## config.mk

```make
export PLATFORM = ihp-sg13g2
export DESIGN_NAME = sprite_draw_scheduler
export DESIGN_NICKNAME = d
export VERILOG_FILES = /design/src/rtl/vga_game_pkg.sv /design/src/rtl/sprite_raster_counter.sv /design/src/rtl/sprite_draw_scheduler.sv
export SDC_FILE = /design/constraint.sdc
export NUM_CORES = 1
export LEC_CHECK = 0
export BUFFER_PORTS_ARGS = -buffer_cell sg13g2_buf_4
export CAP_MARGIN = 20
export CORE_MARGIN = 22
export CORE_UTILIZATION = 45
export CTS_BUF_LIST = sg13g2_buf_8
export CTS_CLUSTER_DIAMETER = 200
export DETAILED_ROUTE_END_ITERATION = 8
export PLACE_DENSITY = 0.69
export SLEW_MARGIN = 20
export SYNTH_ARGS = -nofsm -noshare
export SYNTH_HDL_FRONTEND = slang
export SYNTH_SLANG_ARGS = --single-unit
```

## constraint.sdc

```tcl
create_clock -name clk -period 2.1 [get_ports clk]
set_clock_uncertainty 0.15 [all_clocks]
set_input_delay 0.315 -clock clk [delete_from_list [all_inputs] [get_ports clk]]
set_output_delay 0.315 -clock clk [all_outputs]
set_load 0.02 [all_outputs]
```

## src/rtl/vga_game_pkg.sv

```systemverilog
// Shared VGA game constants: colours, screen size, sprite plane mask and scheduler state encoding.
// Pure definitions only; no timing or flow-control behaviour of its own.
package vga_game_pkg;

  localparam logic [2:0] COLOUR_BLACK = 3'b000;
  localparam logic [2:0] COLOUR_WHITE = 3'b111;

  localparam int SCR_W_DEF = 160;
  localparam int SCR_H_DEF = 120;

  // Bit (py*5 + px); rows listed from py=4 (left) down to py=0 (right).
  localparam logic [24:0] PLANE_MASK = 25'b01110_00100_11111_00100_00000;

  typedef enum logic [2:0] {
    ST_IDLE   = 3'd0,
    ST_SNAP   = 3'd1,
    ST_ERASE  = 3'd2,
    ST_DRAW   = 3'd3,
    ST_FINISH = 3'd4
  } sched_state_e;

  function automatic logic mask_bit(input logic [2:0] px, input logic [2:0] py);
    logic [4:0] idx;
    idx = {2'b00, py} * 5'd5 + {2'b00, px};
    return PLANE_MASK[idx];
  endfunction

endpackage

```

## src/rtl/sprite_raster_counter.sv

```systemverilog
// 5x5 raster walker, px fastest; clear wins over enable, last flags the (4,4) position.
// Zero-latency last flag from the registered position; no backpressure, advances only on enable.
module sprite_raster_counter (
  input  logic       clk,
  input  logic       reset_n,
  input  logic       clear,
  input  logic       enable,
  output logic [2:0] px,
  output logic [2:0] py,
  output logic       last
);

  logic [2:0] px_q, px_d;
  logic [2:0] py_q, py_d;

  always_comb begin
    px_d = px_q;
    py_d = py_q;
    if (clear) begin
      px_d = 3'd0;
      py_d = 3'd0;
    end else if (enable) begin
      if (px_q == 3'd4) begin
        px_d = 3'd0;
        py_d = (py_q == 3'd4) ? 3'd0 : py_q + 3'd1;
      end else begin
        px_d = px_q + 3'd1;
      end
    end
  end

  always_ff @(posedge clk or negedge reset_n) begin
    if (!reset_n) begin
      px_q <= 3'd0;
      py_q <= 3'd0;
    end else begin
      px_q <= px_d;
      py_q <= py_d;
    end
  end

  assign px   = px_q;
  assign py   = py_q;
  assign last = (px_q == 3'd4) && (py_q == 3'd4);

endmodule

```

## src/rtl/sprite_draw_scheduler.sv

```systemverilog
// Time-shares the VGA write port: snapshot slots, erase all old sprites, draw all new ones; pixels 1 cycle after counter.
// Ticks arriving while busy are dropped; SPRITE_SCHED_OVERRUN_EN adds a sticky overrun flag for them.
module sprite_draw_scheduler
  import vga_game_pkg::*;
#(
  parameter int NUM_SLOTS = 10,
  parameter int X_W       = 8,
  parameter int Y_W       = 7,
  parameter int SCR_W     = SCR_W_DEF,
  parameter int SCR_H     = SCR_H_DEF
) (
  input  logic                     clk,
  input  logic                     reset_n,
  input  logic                     frame_tick,
  input  logic [NUM_SLOTS*X_W-1:0] slot_x,
  input  logic [NUM_SLOTS*Y_W-1:0] slot_y,
  input  logic [NUM_SLOTS-1:0]     slot_vis,
  output logic [X_W-1:0]           vga_x,
  output logic [Y_W-1:0]           vga_y,
  output logic [2:0]               vga_colour,
  output logic                     vga_plot,
  output logic                     busy,
  output logic                     pass_done
`ifdef SPRITE_SCHED_OVERRUN_EN
  ,
  output logic                     overrun
`endif
);

  localparam int SLOT_W = (NUM_SLOTS > 1) ? $clog2(NUM_SLOTS) : 1;
  localparam logic [SLOT_W-1:0] LAST_SLOT = SLOT_W'(NUM_SLOTS - 1);
  localparam logic [X_W:0] SCR_W_LIM = (X_W + 1)'(SCR_W);
  localparam logic [Y_W:0] SCR_H_LIM = (Y_W + 1)'(SCR_H);

  sched_state_e state_q, state_d;
  logic [SLOT_W-1:0] slot_q, slot_d;

  logic [X_W-1:0]       new_x_q [NUM_SLOTS];
  logic [Y_W-1:0]       new_y_q [NUM_SLOTS];
  logic [X_W-1:0]       old_x_q [NUM_SLOTS];
  logic [Y_W-1:0]       old_y_q [NUM_SLOTS];
  logic [NUM_SLOTS-1:0] new_vis_q, old_vis_q;

  logic [X_W-1:0] pix_x_q;
  logic [Y_W-1:0] pix_y_q;
  logic [2:0]     pix_colour_q, colour_d;
  logic           pix_plot_q, plot_d;

  logic       cnt_clear, cnt_en, last;
  logic [2:0] px, py;

  logic           is_erase, cur_vis, in_bounds, advance;
  logic [X_W-1:0] cur_x;
  logic [Y_W-1:0] cur_y;
  logic [X_W:0]   sum_x;
  logic [Y_W:0]   sum_y;

  sprite_raster_counter u_cnt (
    .clk    (clk),
    .reset_n(reset_n),
    .clear  (cnt_clear),
    .enable (cnt_en),
    .px     (px),
    .py     (py),
    .last   (last)
  );

  // Widened sums keep off-screen pixels from wrapping back onto the screen.
  always_comb begin
    is_erase  = (state_q == ST_ERASE);
    cur_vis   = is_erase ? old_vis_q[slot_q] : new_vis_q[slot_q];
    cur_x     = is_erase ? old_x_q[slot_q] : new_x_q[slot_q];
    cur_y     = is_erase ? old_y_q[slot_q] : new_y_q[slot_q];
    sum_x     = {1'b0, cur_x} + {{(X_W - 2){1'b0}}, px};
    sum_y     = {1'b0, cur_y} + {{(Y_W - 2){1'b0}}, py};
    in_bounds = (sum_x < SCR_W_LIM) && (sum_y < SCR_H_LIM);
  end

  always_comb begin
    state_d   = state_q;
    slot_d    = slot_q;
    cnt_clear = 1'b0;
    cnt_en    = 1'b0;
    plot_d    = 1'b0;
    colour_d  = COLOUR_BLACK;
    advance   = 1'b0;
    case (state_q)
      ST_IDLE: begin
        if (frame_tick) state_d = ST_SNAP;
      end
      ST_SNAP: begin
        slot_d    = '0;
        cnt_clear = 1'b1;
        state_d   = ST_ERASE;
      end
      ST_ERASE, ST_DRAW: begin
        colour_d = is_erase ? COLOUR_BLACK : COLOUR_WHITE;
        if (!cur_vis) begin
          advance = 1'b1;
        end else begin
          plot_d = in_bounds && (is_erase || mask_bit(px, py));
          if (last) advance = 1'b1;
          else      cnt_en  = 1'b1;
        end
        if (advance) begin
          cnt_clear = 1'b1;
          if (slot_q == LAST_SLOT) begin
            slot_d  = '0;
            state_d = is_erase ? ST_DRAW : ST_FINISH;
          end else begin
            slot_d = slot_q + SLOT_W'(1);
          end
        end
      end
      ST_FINISH: state_d = ST_IDLE;
      default:   state_d = ST_IDLE;
    endcase
  end

  always_ff @(posedge clk or negedge reset_n) begin
    if (!reset_n) begin
      state_q      <= ST_IDLE;
      slot_q       <= '0;
      pix_x_q      <= '0;
      pix_y_q      <= '0;
      pix_colour_q <= COLOUR_BLACK;
      pix_plot_q   <= 1'b0;
    end else begin
      state_q      <= state_d;
      slot_q       <= slot_d;
      pix_x_q      <= sum_x[X_W-1:0];
      pix_y_q      <= sum_y[Y_W-1:0];
      pix_colour_q <= colour_d;
      pix_plot_q   <= plot_d;
    end
  end

  // Old snapshot only takes the new one once the whole erase/draw pass is done.
  always_ff @(posedge clk or negedge reset_n) begin
    if (!reset_n) begin
      for (int k = 0; k < NUM_SLOTS; k++) begin
        new_x_q[k] <= '0;
        new_y_q[k] <= '0;
        old_x_q[k] <= '0;
        old_y_q[k] <= '0;
      end
      new_vis_q <= '0;
      old_vis_q <= '0;
    end else if (state_q == ST_SNAP) begin
      for (int k = 0; k < NUM_SLOTS; k++) begin
        new_x_q[k] <= slot_x[k*X_W +: X_W];
        new_y_q[k] <= slot_y[k*Y_W +: Y_W];
      end
      new_vis_q <= slot_vis;
    end else if (state_q == ST_FINISH) begin
      old_x_q   <= new_x_q;
      old_y_q   <= new_y_q;
      old_vis_q <= new_vis_q;
    end
  end

  assign vga_x      = pix_x_q;
  assign vga_y      = pix_y_q;
  assign vga_colour = pix_colour_q;
  assign vga_plot   = pix_plot_q;
  assign busy       = (state_q != ST_IDLE);
  assign pass_done  = (state_q == ST_FINISH);

`ifdef SPRITE_SCHED_OVERRUN_EN
  logic overrun_q;

  always_ff @(posedge clk or negedge reset_n) begin
    if (!reset_n)                overrun_q <= 1'b0;
    else if (frame_tick && busy) overrun_q <= 1'b1;
  end

  assign overrun = overrun_q;
`endif

endmodule

```

Word level (Yosys, flattened, before mapping) --
Memory sizes are Yosys's and may differ from the RTL's. Cells that the tools add are included.
Operators by class: $add $sub $neg 6, multiply operators 1, magnitude comparators 5, eq/ne operators 10, mux-type cells 47, bitwise gates (word level) 2, reductions and logical operators 14
Operator list (number):
- binary-select mux 8 bit (select 4 bit) | 2
- binary-select mux 7 bit (select 4 bit) | 2
- two-way mux 8 bit | 5
- two-way mux 3 bit | 13
- two-way mux 7 bit | 5
- two-way mux 1 bit | 13
- adder 8 x 3 -> 9 bit | 1
- == test 3 bit (second input constant) | 3
- < comparator 9 x 8 -> 1 bit (second input constant) | 1
- case mux 3 bit (3 select lines) | 1
- adder 7 x 3 -> 8 bit | 1
- binary-select mux 1 bit (select 4 bit) | 2
- < comparator 8 x 7 -> 1 bit (second input constant) | 1
- two-way mux 4 bit | 2
- case mux 4 bit (2 select lines) | 1
- adder 3 x 1 -> 3 bit (second input constant) | 2
- == test 3 x 2 -> 1 bit (second input constant) | 2
- < comparator 5 x 6 -> 1 bit (second input constant) | 1
- inequality test 2 bit (second input constant) | 3
- AND reduction 2 bit | 3
- nonzero test 2 bit | 3
- adder 5 x 3 -> 5 bit | 1
- greater-or-equal comparator 5 bit (second input constant) | 1
- < comparator 4 x 5 -> 1 bit (second input constant) | 1
- other kinds (13) | 15
Storage, ports and cells: register bits 352, ROM bits 32, output and inout bits 21, word-level logic and storage cells 136, memories 1
Memories:
- (name not given) | words 32, width 1, rd ports 1, clocked after memory_dff 0, wr ports 0, line vga_game_pkg.sv:25 | return PLANE_MASK[idx];

Depth between registers and ports, before layout --
Gate-level depths: netlist of the first run.
word-level depth 11, mapped depth 12

By module --
A second synthesis of the first run with hierarchy kept.
Unflattened totals: cell total of the unflattened synthesis 1067, area total of the unflattened synthesis 29469.1 um2
By module, submodules not included:
- sprite_draw_scheduler | instances 1, cells each 1026, area an instance 28823.2 um2, sequential area each 16852.1 um2
- sprite_raster_counter | instances 1, cells each 41, area an instance 645.9 um2, sequential area each 293.9 um2

Least setup slack after synthesis of the first run --
No wires, ideal clock.
kind register -> register, start point register slot_q[0], end point register pix_plot_q, in the netlist vga_plot, library setup time 0.135 ns, arrival time 1.447 ns, path slack 0.367 ns, cell stages (with the launch flop) 11, period minus slack after synthesis 1.733 ns, cell sequence dfrbpq_1 -> buf_16 -> buf_16 -> mux4_1 -> mux2_1 -> a22oi_1 -> a221oi_1 -> a221oi_1 -> buf_4 -> a221oi_1 -> nor4_2
Between the ends: word-level cells in the longest chain between the ends 11, elaborated cells on any way between the ends 28, classes of those cells 2 x add/sub; 2 x order compare; 21 x mux; 1 x bitwise; 2 x reduce/logical
RTL lines:
- start, declared | line sprite_draw_scheduler.sv:36 | logic [SLOT_W-1:0] slot_q, slot_d;
- start signal, assigned | line sprite_draw_scheduler.sv:130 | slot_q <= slot_d;
- NOT 4 -> 5 bit (implied by the code) | line sprite_draw_scheduler.sv:72, sprite_draw_scheduler.sv:73
- binary-select mux 8 bit (select 4 bit) / binary-select mux 7 bit (select 4 bit) (equally long branches) | line sprite_draw_scheduler.sv:72, sprite_draw_scheduler.sv:73
- two-way mux 8 bit (implied by the code) / two-way mux 7 bit (equally long branches) (2 in series) | line sprite_draw_scheduler.sv:72, sprite_draw_scheduler.sv:73
- two-way mux 8 bit / two-way mux 7 bit (equally long branches) | line sprite_draw_scheduler.sv:72, sprite_draw_scheduler.sv:73
- adder 8 x 3 -> 9 bit / adder 7 x 3 -> 8 bit (equally long branches) | line sprite_draw_scheduler.sv:74, sprite_draw_scheduler.sv:75
- < comparator 9 x 8 -> 1 bit / < comparator 8 x 7 -> 1 bit (equally long branches) | line sprite_draw_scheduler.sv:76 | in_bounds = (sum_x < SCR_W_LIM) && (sum_y < SCR_H_LIM);
- logical AND 1 bit | line sprite_draw_scheduler.sv:76
- logical AND 1 bit | line sprite_draw_scheduler.sv:101 | plot_d = in_bounds && (is_erase || mask_bit(px, py));
- two-way mux 1 bit (*) | line sprite_draw_scheduler.sv:98 | if (!cur_vis) begin
- two-way mux 1 bit (*) | line sprite_draw_scheduler.sv:87 | case (state_q)
- named net plot_d | line sprite_draw_scheduler.sv:47 | logic pix_plot_q, plot_d;
- end signal, assigned | line sprite_draw_scheduler.sv:134 | pix_plot_q <= plot_d;
- end, declared | line sprite_draw_scheduler.sv:47
The timed path passes the listed nets; every way through them passes the cells marked *. The select of a mux whose other input is x is not followed. A chain may end at the register's enable or synchronous reset.

Final worst setup path of the first run --
start point register slot_q[0], end point register pix_y_q[6], in the netlist vga_y[6]
Between the ends: word-level cells in the longest chain between the ends 6, elaborated cells on any way between the ends 9, classes of those cells 1 x add/sub; 7 x mux; 1 x bitwise
RTL lines:
- NOT 4 -> 5 bit (implied by the code) (*) | line sprite_draw_scheduler.sv:73 | cur_y = is_erase ? old_y_q[slot_q] : new_y_q[slot_q];
- binary-select mux 7 bit (select 4 bit) | line sprite_draw_scheduler.sv:73
- two-way mux 7 bit (implied by the code) (2 in series) | line sprite_draw_scheduler.sv:73
- two-way mux 7 bit (*) | line sprite_draw_scheduler.sv:73
- adder 7 x 3 -> 8 bit (*) | line sprite_draw_scheduler.sv:75 | sum_y = {1'b0, cur_y} + {{(Y_W - 2){1'b0}}, py};
- named net sum_y[6] | line sprite_draw_scheduler.sv:56 | logic [Y_W:0] sum_y;
- end signal, assigned | line sprite_draw_scheduler.sv:132 | pix_y_q <= sum_y[Y_W-1:0];
- end, declared | line sprite_draw_scheduler.sv:45 | logic [Y_W-1:0] pix_y_q;
Marked as above.

==> reports/metrics.cfg, run 1 <==
[outcome]
status = finished clean

[route]
drtPass1Iterations = 4
post-route-drc-count = 0
wl_um = 55700
via_per_inst = 6.81
final_antenna_net_count = 0
routed-via-count = 9931
drt_iter0_drc = 406
wl_per_cell_um = 38.2

[timing]
hold_viol = 0
worstMarginPinSlew_ns = 0.306
setup_violations = 0
drv_fanout = 0
tns_ns = 0
rsz0062_at_grt = no
period_minus_slack_ns = 1.97
whs_ns = 0.0552
relSlewSlack_pct = 87.8
timing_max_transition_violations_final = 0
fin_crit_sh_pct = 93.6
fmax_mhz = 509

[global_routing]
antenna_found_initial = 0
grt_pass1_wl_um = 84100
grt_max_degree = 9
grt_remaining_overflow = 0
grt_pass1_vias = 11400
track_usage_pct = 8.01

[power_and_ir_drop]
powerDensity_mw_per_mm2 = 789
p_leak_nw = 2180
vdd_drop_max_mv = 23.4

[placement]
dp_hpwl_um = 44100
post_dp_cell_area_mm2 = 0.0333
place.port_buffers = 183
place_congestion = 0.524

[finish]
nNetsFinal = 1619
layout-drive-gt1-share_pct = 21.6
syn_to_final_growth_pct = 16.2
antenna_cells = 0
stdcell_area_mm2 = 0.0347
final_util_pct = 53.2

[floorplan]
start_util_pct = 45.8
row_count = 67
tap_cells = 0
core-area_mm2 = 0.0652
die-area_mm2 = 0.0909
fp.dieH_um = 302
io-pin-count = 184
die_w_um = 302

[clock_network]
cts.htree.levels = 3
cts_tree = built
cts_sinks = 350
clkLatencyLatePin_ns = 0.30
clockBufferDepth = 3
cts_made_buffers = 53
ctsHoldBuffers = 0
cts.clk_slew.worst_paths_ns = 0.03
ctsRootBufferMaster = buf_8

[yosys]
ys.flop_type = dfrbpq_1
yosys.area.top_type = dfrbpq_1
synth-compound-area-share_pct = 3.13
yosysWarnings = 1
ys_seq_elements = 350
ys_types = 39
seq_area_frac_synth_pct = 57.4
syn_area_mm2 = 0.0298
synth_simple_gate_area_share_pct = 3.42
synthXorXnorAreaFrac_pct = 0.875
yosysMostFrequentCell = mux2_1
synthMuxAreaShare_pct = 31.1
synth_comb_area_leader = multiplexers
synth_common_cells = 359 x mux2_1, 350 x dfrbpq_1, 73 x mux4_1
yosysTopAreaCellShare_pct = 57.4
synth_cells = 1092
avgSynthCellArea_um2 = 27.3
syn_nets = 1255
synth.area.top_cells = dfrbpq_1 57%, mux2_1 22%, mux4_1 9.3%, buf_1 1.1%, a221oi_1 1.1%

[critical_path]
worstPathRequired_ns = 2.12
critPathMaxFanout = 7
worst_setup_path_end_kind = register
path_class = register to register
cp_data_arrival_time_ns = 1.99
start_kind = register

[flow_run]
drv_cap = 0

[min_path]
hold_path.class = primary input to register

==> power by group <==
part | switching [mW] | internal, mW
combinational | 3.38 | 5.31
sequential | 1.47 | 13.6
clock | 1.62 | 2.00
total | 6.46 | 20.9
==> critical path: stages (launching register included) <==
cell and delay [ns]:
dfrbpq_1 0.22, buf_8 0.11, buf_2 0.18, mux4_1 0.28, mux2_1 0.14, mux2_1 0.12, a221oi_1 0.16, buf_1 0.17
or4_1 0.12, a21o_1 0.07, and4_1 0.13
==> state kept, by name (all words and copies together) (netlist names), 4 cells and up <==
name       flops
new_x_q       80
old_vis_q     10
old_x_q       80
new_y_q       70
vga_x          8
new_vis_q     10
slot_q         4
old_y_q       70
vga_y          7
==> per-stage QoR <==
stage | cells | power, mW | setup slack (ns)
finish | 1459 | 27.4 | 0.134
global route | 1459 | 28.6 | 0.000941
CTS | 1458 | 27.4 | 0.0647
detailed placement | 1400 | 23.8 | 0.0677
global placement | 1400 | 23.7 | 0.125
floorplan | 1092 | 21.3 | 0.367
==> path summary, 6_finish.rpt <==
path | endpoint | from | depth (start not counted) | slack [ns]
setup reg to reg | vga_y[6] | slot_q[0] | 10 | 0.13
max in group asynchronous | new_x_q[7] | reset_n | 4 | 1.06
min in group asynchronous | new_vis_q[9] | reset_n | 2 | 0.17
hold reg to reg | old_x_q[34] | old_x_q[34] | 1 | 0.17
hold / removal | new_vis_q[6] | slot_vis[6] | 2 | 0.06
setup / recovery | vga_y[6] | slot_q[0] | 10 | 0.13
==> cell type report <==
type	instances	area (um2)
clock buffers	57	1340
multi-input cells	641	11500
clock inverters	1	7.26
fillers	3299	30500
repair buffers	399	4620
inverters	11	63.5
flip-flops and latches	350	17100
==> layer usage <==
| layer | vias up | routed length [um] | track usage (%) |
|---|---|---|---|
| Metal4 | 2 | 449 | 0.0809 |
| Metal5 | - | 2 | 0 |
| Metal1 | 5157 | - | - |
| Metal3 | 93 | 27900 | 14.5 |
| Metal2 | 4679 | 27400 | 17.8 |
==> what timing repair did <==
| action | in CTS | in global routing |
|---|---|---|
| setup buffers | 0 | 1 |
| endpoints found under the setup margin | 0 | 6 |
| gates resized for setup | 0 | 4 |
==> cell usage in the layout, fill, tap and decap left out, types with 6 or more instances in the layout <==
| cell type | instances |
|---|---|
| o21ai_1 | 25 |
| mux2_1 | 359 |
| nor3_1 | 8 |
| inv_1 | 9 |
| xnor2_1 | 15 |
| a21oi_1 | 17 |
| nor2_1 | 15 |
| dfrbpq_1 | 350 |
| buf_8 | 74 |
| a22oi_1 | 13 |
| buf_2 | 35 |
| nand3_1 | 10 |
| buf_4 | 190 |
| or2_1 | 6 |
| buf_1 | 157 |
| nand2_1 | 27 |
| a221oi_1 | 23 |
| mux4_1 | 73 |
==> kinds of logic after synthesis <==
logic type                count (synthesis)
buffers and inverters                   101
and+or+nand+nor                         107
xor gates and xnor gates                 18
muxes                                   432
DFF                                     350
AOI/OAI and AO/OA                        84
Power figures use the tool's default switching activity.
==> run 2, diff against run 1 <==
--- a/config.mk
+++ b/config.mk
@@ -12,7 +12,7 @@
 export CTS_BUF_LIST = sg13g2_buf_8
 export CTS_CLUSTER_DIAMETER = 200
 export DETAILED_ROUTE_END_ITERATION = 8
-export PLACE_DENSITY = 0.69
+export PLACE_DENSITY = 0.7
 export SLEW_MARGIN = 20
 export SYNTH_ARGS = -nofsm -noshare
 export SYNTH_HDL_FRONTEND = slang
==> reports/metrics.cfg, run 2 (synthesis gave the netlist of run 1 again) <==
[route]
via_per_inst = 6.86  ; +0.71%
final_antenna_net_count = 0  ; unchanged
post-route-drc-count = 0  ; unchanged
drt_iter0_drc = 421  ; +3.7%
wl_um = 56000  ; +0.52%
routed-via-count = 9988  ; +0.57%
wl_per_cell_um = 38.5  ; +0.66%
drtPass1Iterations = 5  ; +1

[finish]
syn_to_final_growth_pct = 16.2  ; about the same
final_cell_mix = 359 x mux2_1, 347 x dfrbpq_1, 188 x buf_4
final_common_cell = mux2_1
fillers = 3274  ; -0.76%
fin_cells = 1457  ; -0.14%
antenna_cells = 0  ; unchanged
top_regs = new_x_q x80, old_x_q x80
layout-drive-gt1-share_pct = 21.3  ; -0.24 points
nNetsFinal = 1617  ; -0.12%

[critical_path]
start_kind = register
worstPathRequired_ns = 2.13  ; about the same
worst_setup_path_end_kind = register
critPathMaxFanout = 7  ; unchanged
path_class = register to register
cp_data_arrival_time_ns = 2.00  ; about the same

[global_routing]
antenna_found_initial = 0  ; unchanged
grt_remaining_overflow = 0  ; unchanged
grt_pass1_wl_um = 83700  ; -0.50%
grt_max_degree = 9  ; unchanged
track_usage_pct = 8.00  ; -0.014 points
grt_pass1_vias = 11300  ; -1.3%

[placement]
place_ws_ns = 0.0390  ; -0.0286 ns
place.port_buffers = 183  ; unchanged
dp_hpwl_um = 44300  ; +0.46%
place_congestion = 0.515  ; -1.7%
placed_cells_incl_taps = 1392  ; -0.57%

[power_and_ir_drop]
p_clk_share_pct = 13.3  ; about the same
p_seq_share_pct = 55.3  ; +0.3 points
combPwrFrac_pct = 31.4  ; -0.4 points
vdd_drop_max_mv = 7.40  ; -68%
powerDensity_mw_per_mm2 = 789  ; about the same
p_sw_share_pct = 23.9  ; +0.23 points
internal_power_mw = 20.8  ; -0.28%
power_switching_mw = 6.53  ; +1.0%
p_leak_nw = 2180  ; +0.13%

[floorplan]
tap_cells = 0  ; unchanged
core-area_mm2 = 0.0652  ; unchanged
die_w_um = 302  ; unchanged
fp.dieH_um = 302  ; unchanged
io-pin-count = 184  ; unchanged
start_util_pct = 45.8  ; unchanged
die-area_mm2 = 0.0909  ; unchanged
row_count = 67  ; unchanged

[clock_network]
ctsHoldBuffers = 0  ; unchanged
clockBufferDepth = 3  ; unchanged
cts_made_buffers = 53  ; unchanged
cts.clk_slew.worst_paths_ns = 0.03  ; about the same
cts_tree = built
ctsRootBufferMaster = buf_8
cts_sinks = 350  ; unchanged
clkLatencyLatePin_ns = 0.31  ; about the same
cts.htree.levels = 3  ; unchanged

[timing]
fmax_mhz = 507  ; -0.26%
drv_fanout = 0  ; unchanged
whs_ns = 0.0512  ; -0.00397 ns
worstMarginPinSlew_ns = 0.314  ; +0.00821 ns
setup_violations = 0  ; unchanged
tns_ns = 0  ; unchanged
rsz0062_at_grt = no
hold_viol = 0  ; unchanged
relSlewSlack_pct = 87.5  ; -0.33 points
fin_crit_sh_pct = 93.9  ; +0.24 points
timing_max_transition_violations_final = 0  ; unchanged
layout_setup_ws_ns = 0.128  ; -0.00513 ns
period_minus_slack_ns = 1.97  ; +0.00512 ns

[outcome]
status = finished clean

[min_path]
hold_path.class = primary input to register

[flow_run]
drv_cap = 0  ; unchanged

## run 2: cell count changes in the layout (fill, tap and decap cells not counted), moves of 2 or more
cell      previous run  this run
buf_2               35        27
buf_4              190       188
dfrbpq_2             0         3
buf_1              157       164
dfrbpq_1           350       347
## run 2: repair_timing
| action | CTS | global route |
|---|---|---|
| setup buffers | 0 | 7 |
| resized for setup | 0 | 11 |
| endpoints found under the hold margin | 0 | 0 |
| setup endpoints to repair | 0 | 13 |
## run 2: cell type report
type,instances,area (um2),area share (%)
sequential,350,17200,49.5
multi-input combinational,641,11500,33.2
timing repair buffer,397,4590,13.2
clock buffer,57,1340,3.88
inverter,11,63.5,0.183
clock inverter,1,7.26,0.0209
## run 2: power groups by stage
stage / logic (mW) / clock network [mW] / registers (mW)
2_1_floorplan: 6.73 / 0 / 14.5
3_3_place_gp: 8.36 / 0 / 15.2
3_5_place_dp: 8.49 / 0 / 15.2
4_1_cts: 8.54 / 3.66 / 15.2
5_1_grt: 9.24 / 3.88 / 15.4
6_report: 8.60 / 3.63 / 15.1
## run 2: worst max-delay path, cell delays in order, from the launching register on
cell and delay, ns:
dfrbpq_1 0.24, nand2b_1 0.23, nor2_2 0.19, buf_8 0.14, buf_1 0.13, a221oi_1 0.07
nor2_1 0.16, a221oi_1 0.15, buf_2 0.14, a21o_1 0.14, xor2_1 0.10
## run 2: metrics by stage
| step | power, mW | util [%] | area, um2 |
|---|---|---|---|
| 6_report | 27.4 | 53.2 | 34700 |
| 5_1_grt | 28.5 | 53.2 | 34700 |
| 4_1_cts | 27.4 | 53.1 | 34600 |
| 3_5_place_dp | 23.7 | 51.0 | 33200 |
| 3_3_place_gp | 23.6 | 51.0 | 33200 |
| 2_1_floorplan | 21.3 | - | 29800 |
## run 2: per-layer routing
layer | track usage (%) | vias up | wire [um]
Metal2 | 18.1 | 4691 | 27800
Metal5 | 0 | - | 11
Metal4 | 0.0476 | 3 | 677
Metal1 | - | 5165 | -
Metal3 | 14.2 | 129 | 27600
## run 2: path summary, 6_finish.rpt
kind | from | end | slack (ns) | cells past startpoint
max in group asynchronous | reset_n | old_vis_q[3] | 0.95 | 4
hold / removal | slot_x[47] | new_x_q[39] | 0.05 | 2
setup / recovery | state_q[1] | vga_y[5] | 0.13 | 10
min in group asynchronous | reset_n | old_x_q[50] | 0.19 | 2
setup reg to reg | state_q[1] | vga_y[5] | 0.13 | 10
hold reg to reg | old_x_q[77] | old_x_q[77] | 0.17 | 1
==> run 3, diff against run 2 <==
==> constraint.sdc (replaced) <==
create_clock -name clk -period 2 [get_ports clk]
set_clock_uncertainty 0.15 [all_clocks]
set_input_delay 0.3 -clock clk [delete_from_list [all_inputs] [get_ports clk]]
set_output_delay 0.3 -clock clk [all_outputs]
set_load 0.02 [all_outputs]
==> reports/metrics.cfg, run 3 (synthesis gave the netlist of run 1 again) <==
[critical_path]
ff2ff_path_depth = 9  ; -1
r2r_start = slot_q[0]
worstPathRequired_ns = 2.04  ; -0.09 ns
cp_data_arrival_time_ns = 1.99  ; about the same
start_kind = register
worst_setup_path_end_kind = register
critPathMaxFanout = 6  ; -1
path_class = register to register
r2r-end = vga_y[6]
regToRegSetupSlack_ns = 0.05  ; -0.08 ns

[timing]
drv_fanout = 0  ; unchanged
hold_viol = 0  ; unchanged
whs_ns = 0.0376  ; -0.0136 ns
timing_max_transition_violations_final = 0  ; unchanged
rsz0062_at_grt = yes
period_minus_slack_ns = 1.95  ; -0.0171 ns
worstMarginPinSlew_ns = 0.290  ; -0.0238 ns
relSlewSlack_pct = 88.4  ; +0.95 points
fmax_mhz = 512  ; +0.87%
setup_violations = 0  ; unchanged
fin_crit_sh_pct = 97.7  ; +3.8 points

[floorplan]
start_util_pct = 45.8  ; unchanged
die-area_mm2 = 0.0909  ; unchanged
die_w_um = 302  ; unchanged
io-pin-count = 184  ; unchanged
fp.dieH_um = 302  ; unchanged
tap_cells = 0  ; unchanged
core-area_mm2 = 0.0652  ; unchanged
row_count = 67  ; unchanged

[min_path]
holdPathEnd = new_y_q[27]
holdPathStages = 2  ; unchanged
hold_path.class = primary input to register
hp-start = slot_y[48]

[power_and_ir_drop]
p_leak_nw = 2120  ; -2.9%
powerDensity_mw_per_mm2 = 805  ; +2.1%
vdd_drop_max_mv = 10.8  ; +46%

[global_routing]
antenna_found_initial = 0  ; unchanged
gr-usage-metal2_pct = 18.3  ; +0.25 points
grt_pass1_wl_um = 83900  ; +0.26%
grt_remaining_overflow = 0  ; unchanged
grtUsagemetal3_pct = 14.0  ; -0.20 points
grt_pass1_vias = 11300  ; +0.38%
grt_max_degree = 9  ; unchanged
track_usage_pct = 8.00  ; about the same
use_metal4_pct = 0.0666  ; +0.019 points
top_usage_layer = Metal2

[finish]
final_common_cell = mux2_1
syn_to_final_growth_pct = 21.2
top_regs = new_x_q x80, old_x_q x80
stdcell_area_mm2 = 0.0362  ; +4.3%
layout-drive-gt1-share_pct = 21.1  ; -0.27 points
fillers = 3178  ; -2.9%
antenna_cells = 0  ; unchanged
nNetsFinal = 1716  ; +6.1%
final_cell_mix = 357 x mux2_1, 348 x dfrbpq_1, 190 x buf_4

[clock_network]
clockBufferDepth = 3  ; unchanged
cts.clk_slew.worst_paths_ns = 0.03  ; about the same
clkLatencyLatePin_ns = 0.31  ; about the same
cts.htree.levels = 3  ; unchanged
cts_made_buffers = 53  ; unchanged
cts_tree = built
ctsRootBufferMaster = buf_8
cts_sinks = 350  ; unchanged

[route]
via_per_inst = 6.64  ; -3.1%
post-route-drc-count = 0  ; unchanged
final_antenna_net_count = 0  ; unchanged
drt_iter0_drc = 459  ; +9.0%
routed-via-count = 10300  ; +3.5%
wl_per_cell_um = 36.4  ; -5.5%
drtPass1Iterations = 4  ; -1
wl_um = 56600  ; +0.96%

[outcome]
status = finished clean

[placement]
place_congestion = 0.516  ; +0.21%
dp_hpwl_um = 43900  ; -0.85%
place.port_buffers = 183  ; unchanged
post_dp_cell_area_mm2 = 0.0334  ; +0.40%

[flow_run]
drv_cap = 0  ; unchanged

-- run 3: changes by cell type in the layout (fill, tap and decap cells not counted), sizes merged --
cell	change
dlygate4sd3	+70
buf	+29
-- run 3: how the worst max path moves through the flow --
stage	from	endpoint	slack, ns	cells after the start
global route	slot_q[0]	vga_y[5]	-0.11	10
finish	slot_q[0]	vga_y[6]	0.05	9
CTS	slot_q[0]	vga_x[5]	0.002	10
floorplan	slot_q[0]	vga_plot	0.27	10
global placement	slot_q[0]	vga_plot	-0.1	9
detailed placement	slot_q[0]	vga_y[6]	-0.34	11
-- run 3: layout make-up --
class                      count  area (um2)  share of cell area, %
timing repair buffer         496        6080                   16.8
multi-input combinational    641       11500                   31.9
clock inverter                 1        7.26                 0.0201
inverter                      11        63.5                  0.176
clock buffer                  57        1340                   3.72
sequential                   350       17100                   47.4
-- run 3: power breakdown --
part | internal [mW] | switching, mW
Combinational | 5.85 | 3.61
Sequential | 14.3 | 1.59
Clock | 2.10 | 1.72
Total | 22.2 | 6.92
-- run 3: repair_timing --
action	in CTS	in global routing
pin swaps	4	18
gates resized for setup	8	20
hold buffers	0	70
setup endpoints to repair	24	20
setup buffers	4	17
hold endpoints to repair	0	70
-- run 3: routing by layer --
| metal | wire [um] | vias to the layer above | part of all wire (%) |
|---|---|---|---|
| Metal5 | 13 | - | 0.023 |
| Metal2 | 28400 | 4827 | 50 |
| Metal1 | - | 5374 | - |
| Metal4 | 875 | 2 | 1.5 |
| Metal3 | 27300 | 133 | 48 |
-- run 3: worst max-delay path: stages, from the launching register on --
cell and delay, ns:
dfrbpq_2 0.23, buf_2 0.16, mux4_1 0.26, mux2_1 0.16, a22oi_1 0.13, a221oi_1 0.11, a221oi_1 0.24, buf_2 0.16
a21o_1 0.11, and4_1 0.13
-- run 3: metrics by stage --
| step | instances | setup WS [ns] | power, mW | utilization, % | TNS (ns) |
|---|---|---|---|---|---|
| after floorplan | 1092 | 0.267 | 22.3 | - | 0 |
| after global placement | 1407 | -0.0979 | 24.8 | 51.2 | -0.138 |
| after detailed placement | 1409 | -0.344 | 25.0 | 51.2 | -3.23 |
| after CTS | 1471 | 0.00166 | 28.9 | 53.4 | 0 |
| after global routing | 1556 | -0.111 | 30.4 | 55.5 | -0.737 |
| final | 1556 | 0.0455 | 29.1 | 55.5 | 0 |
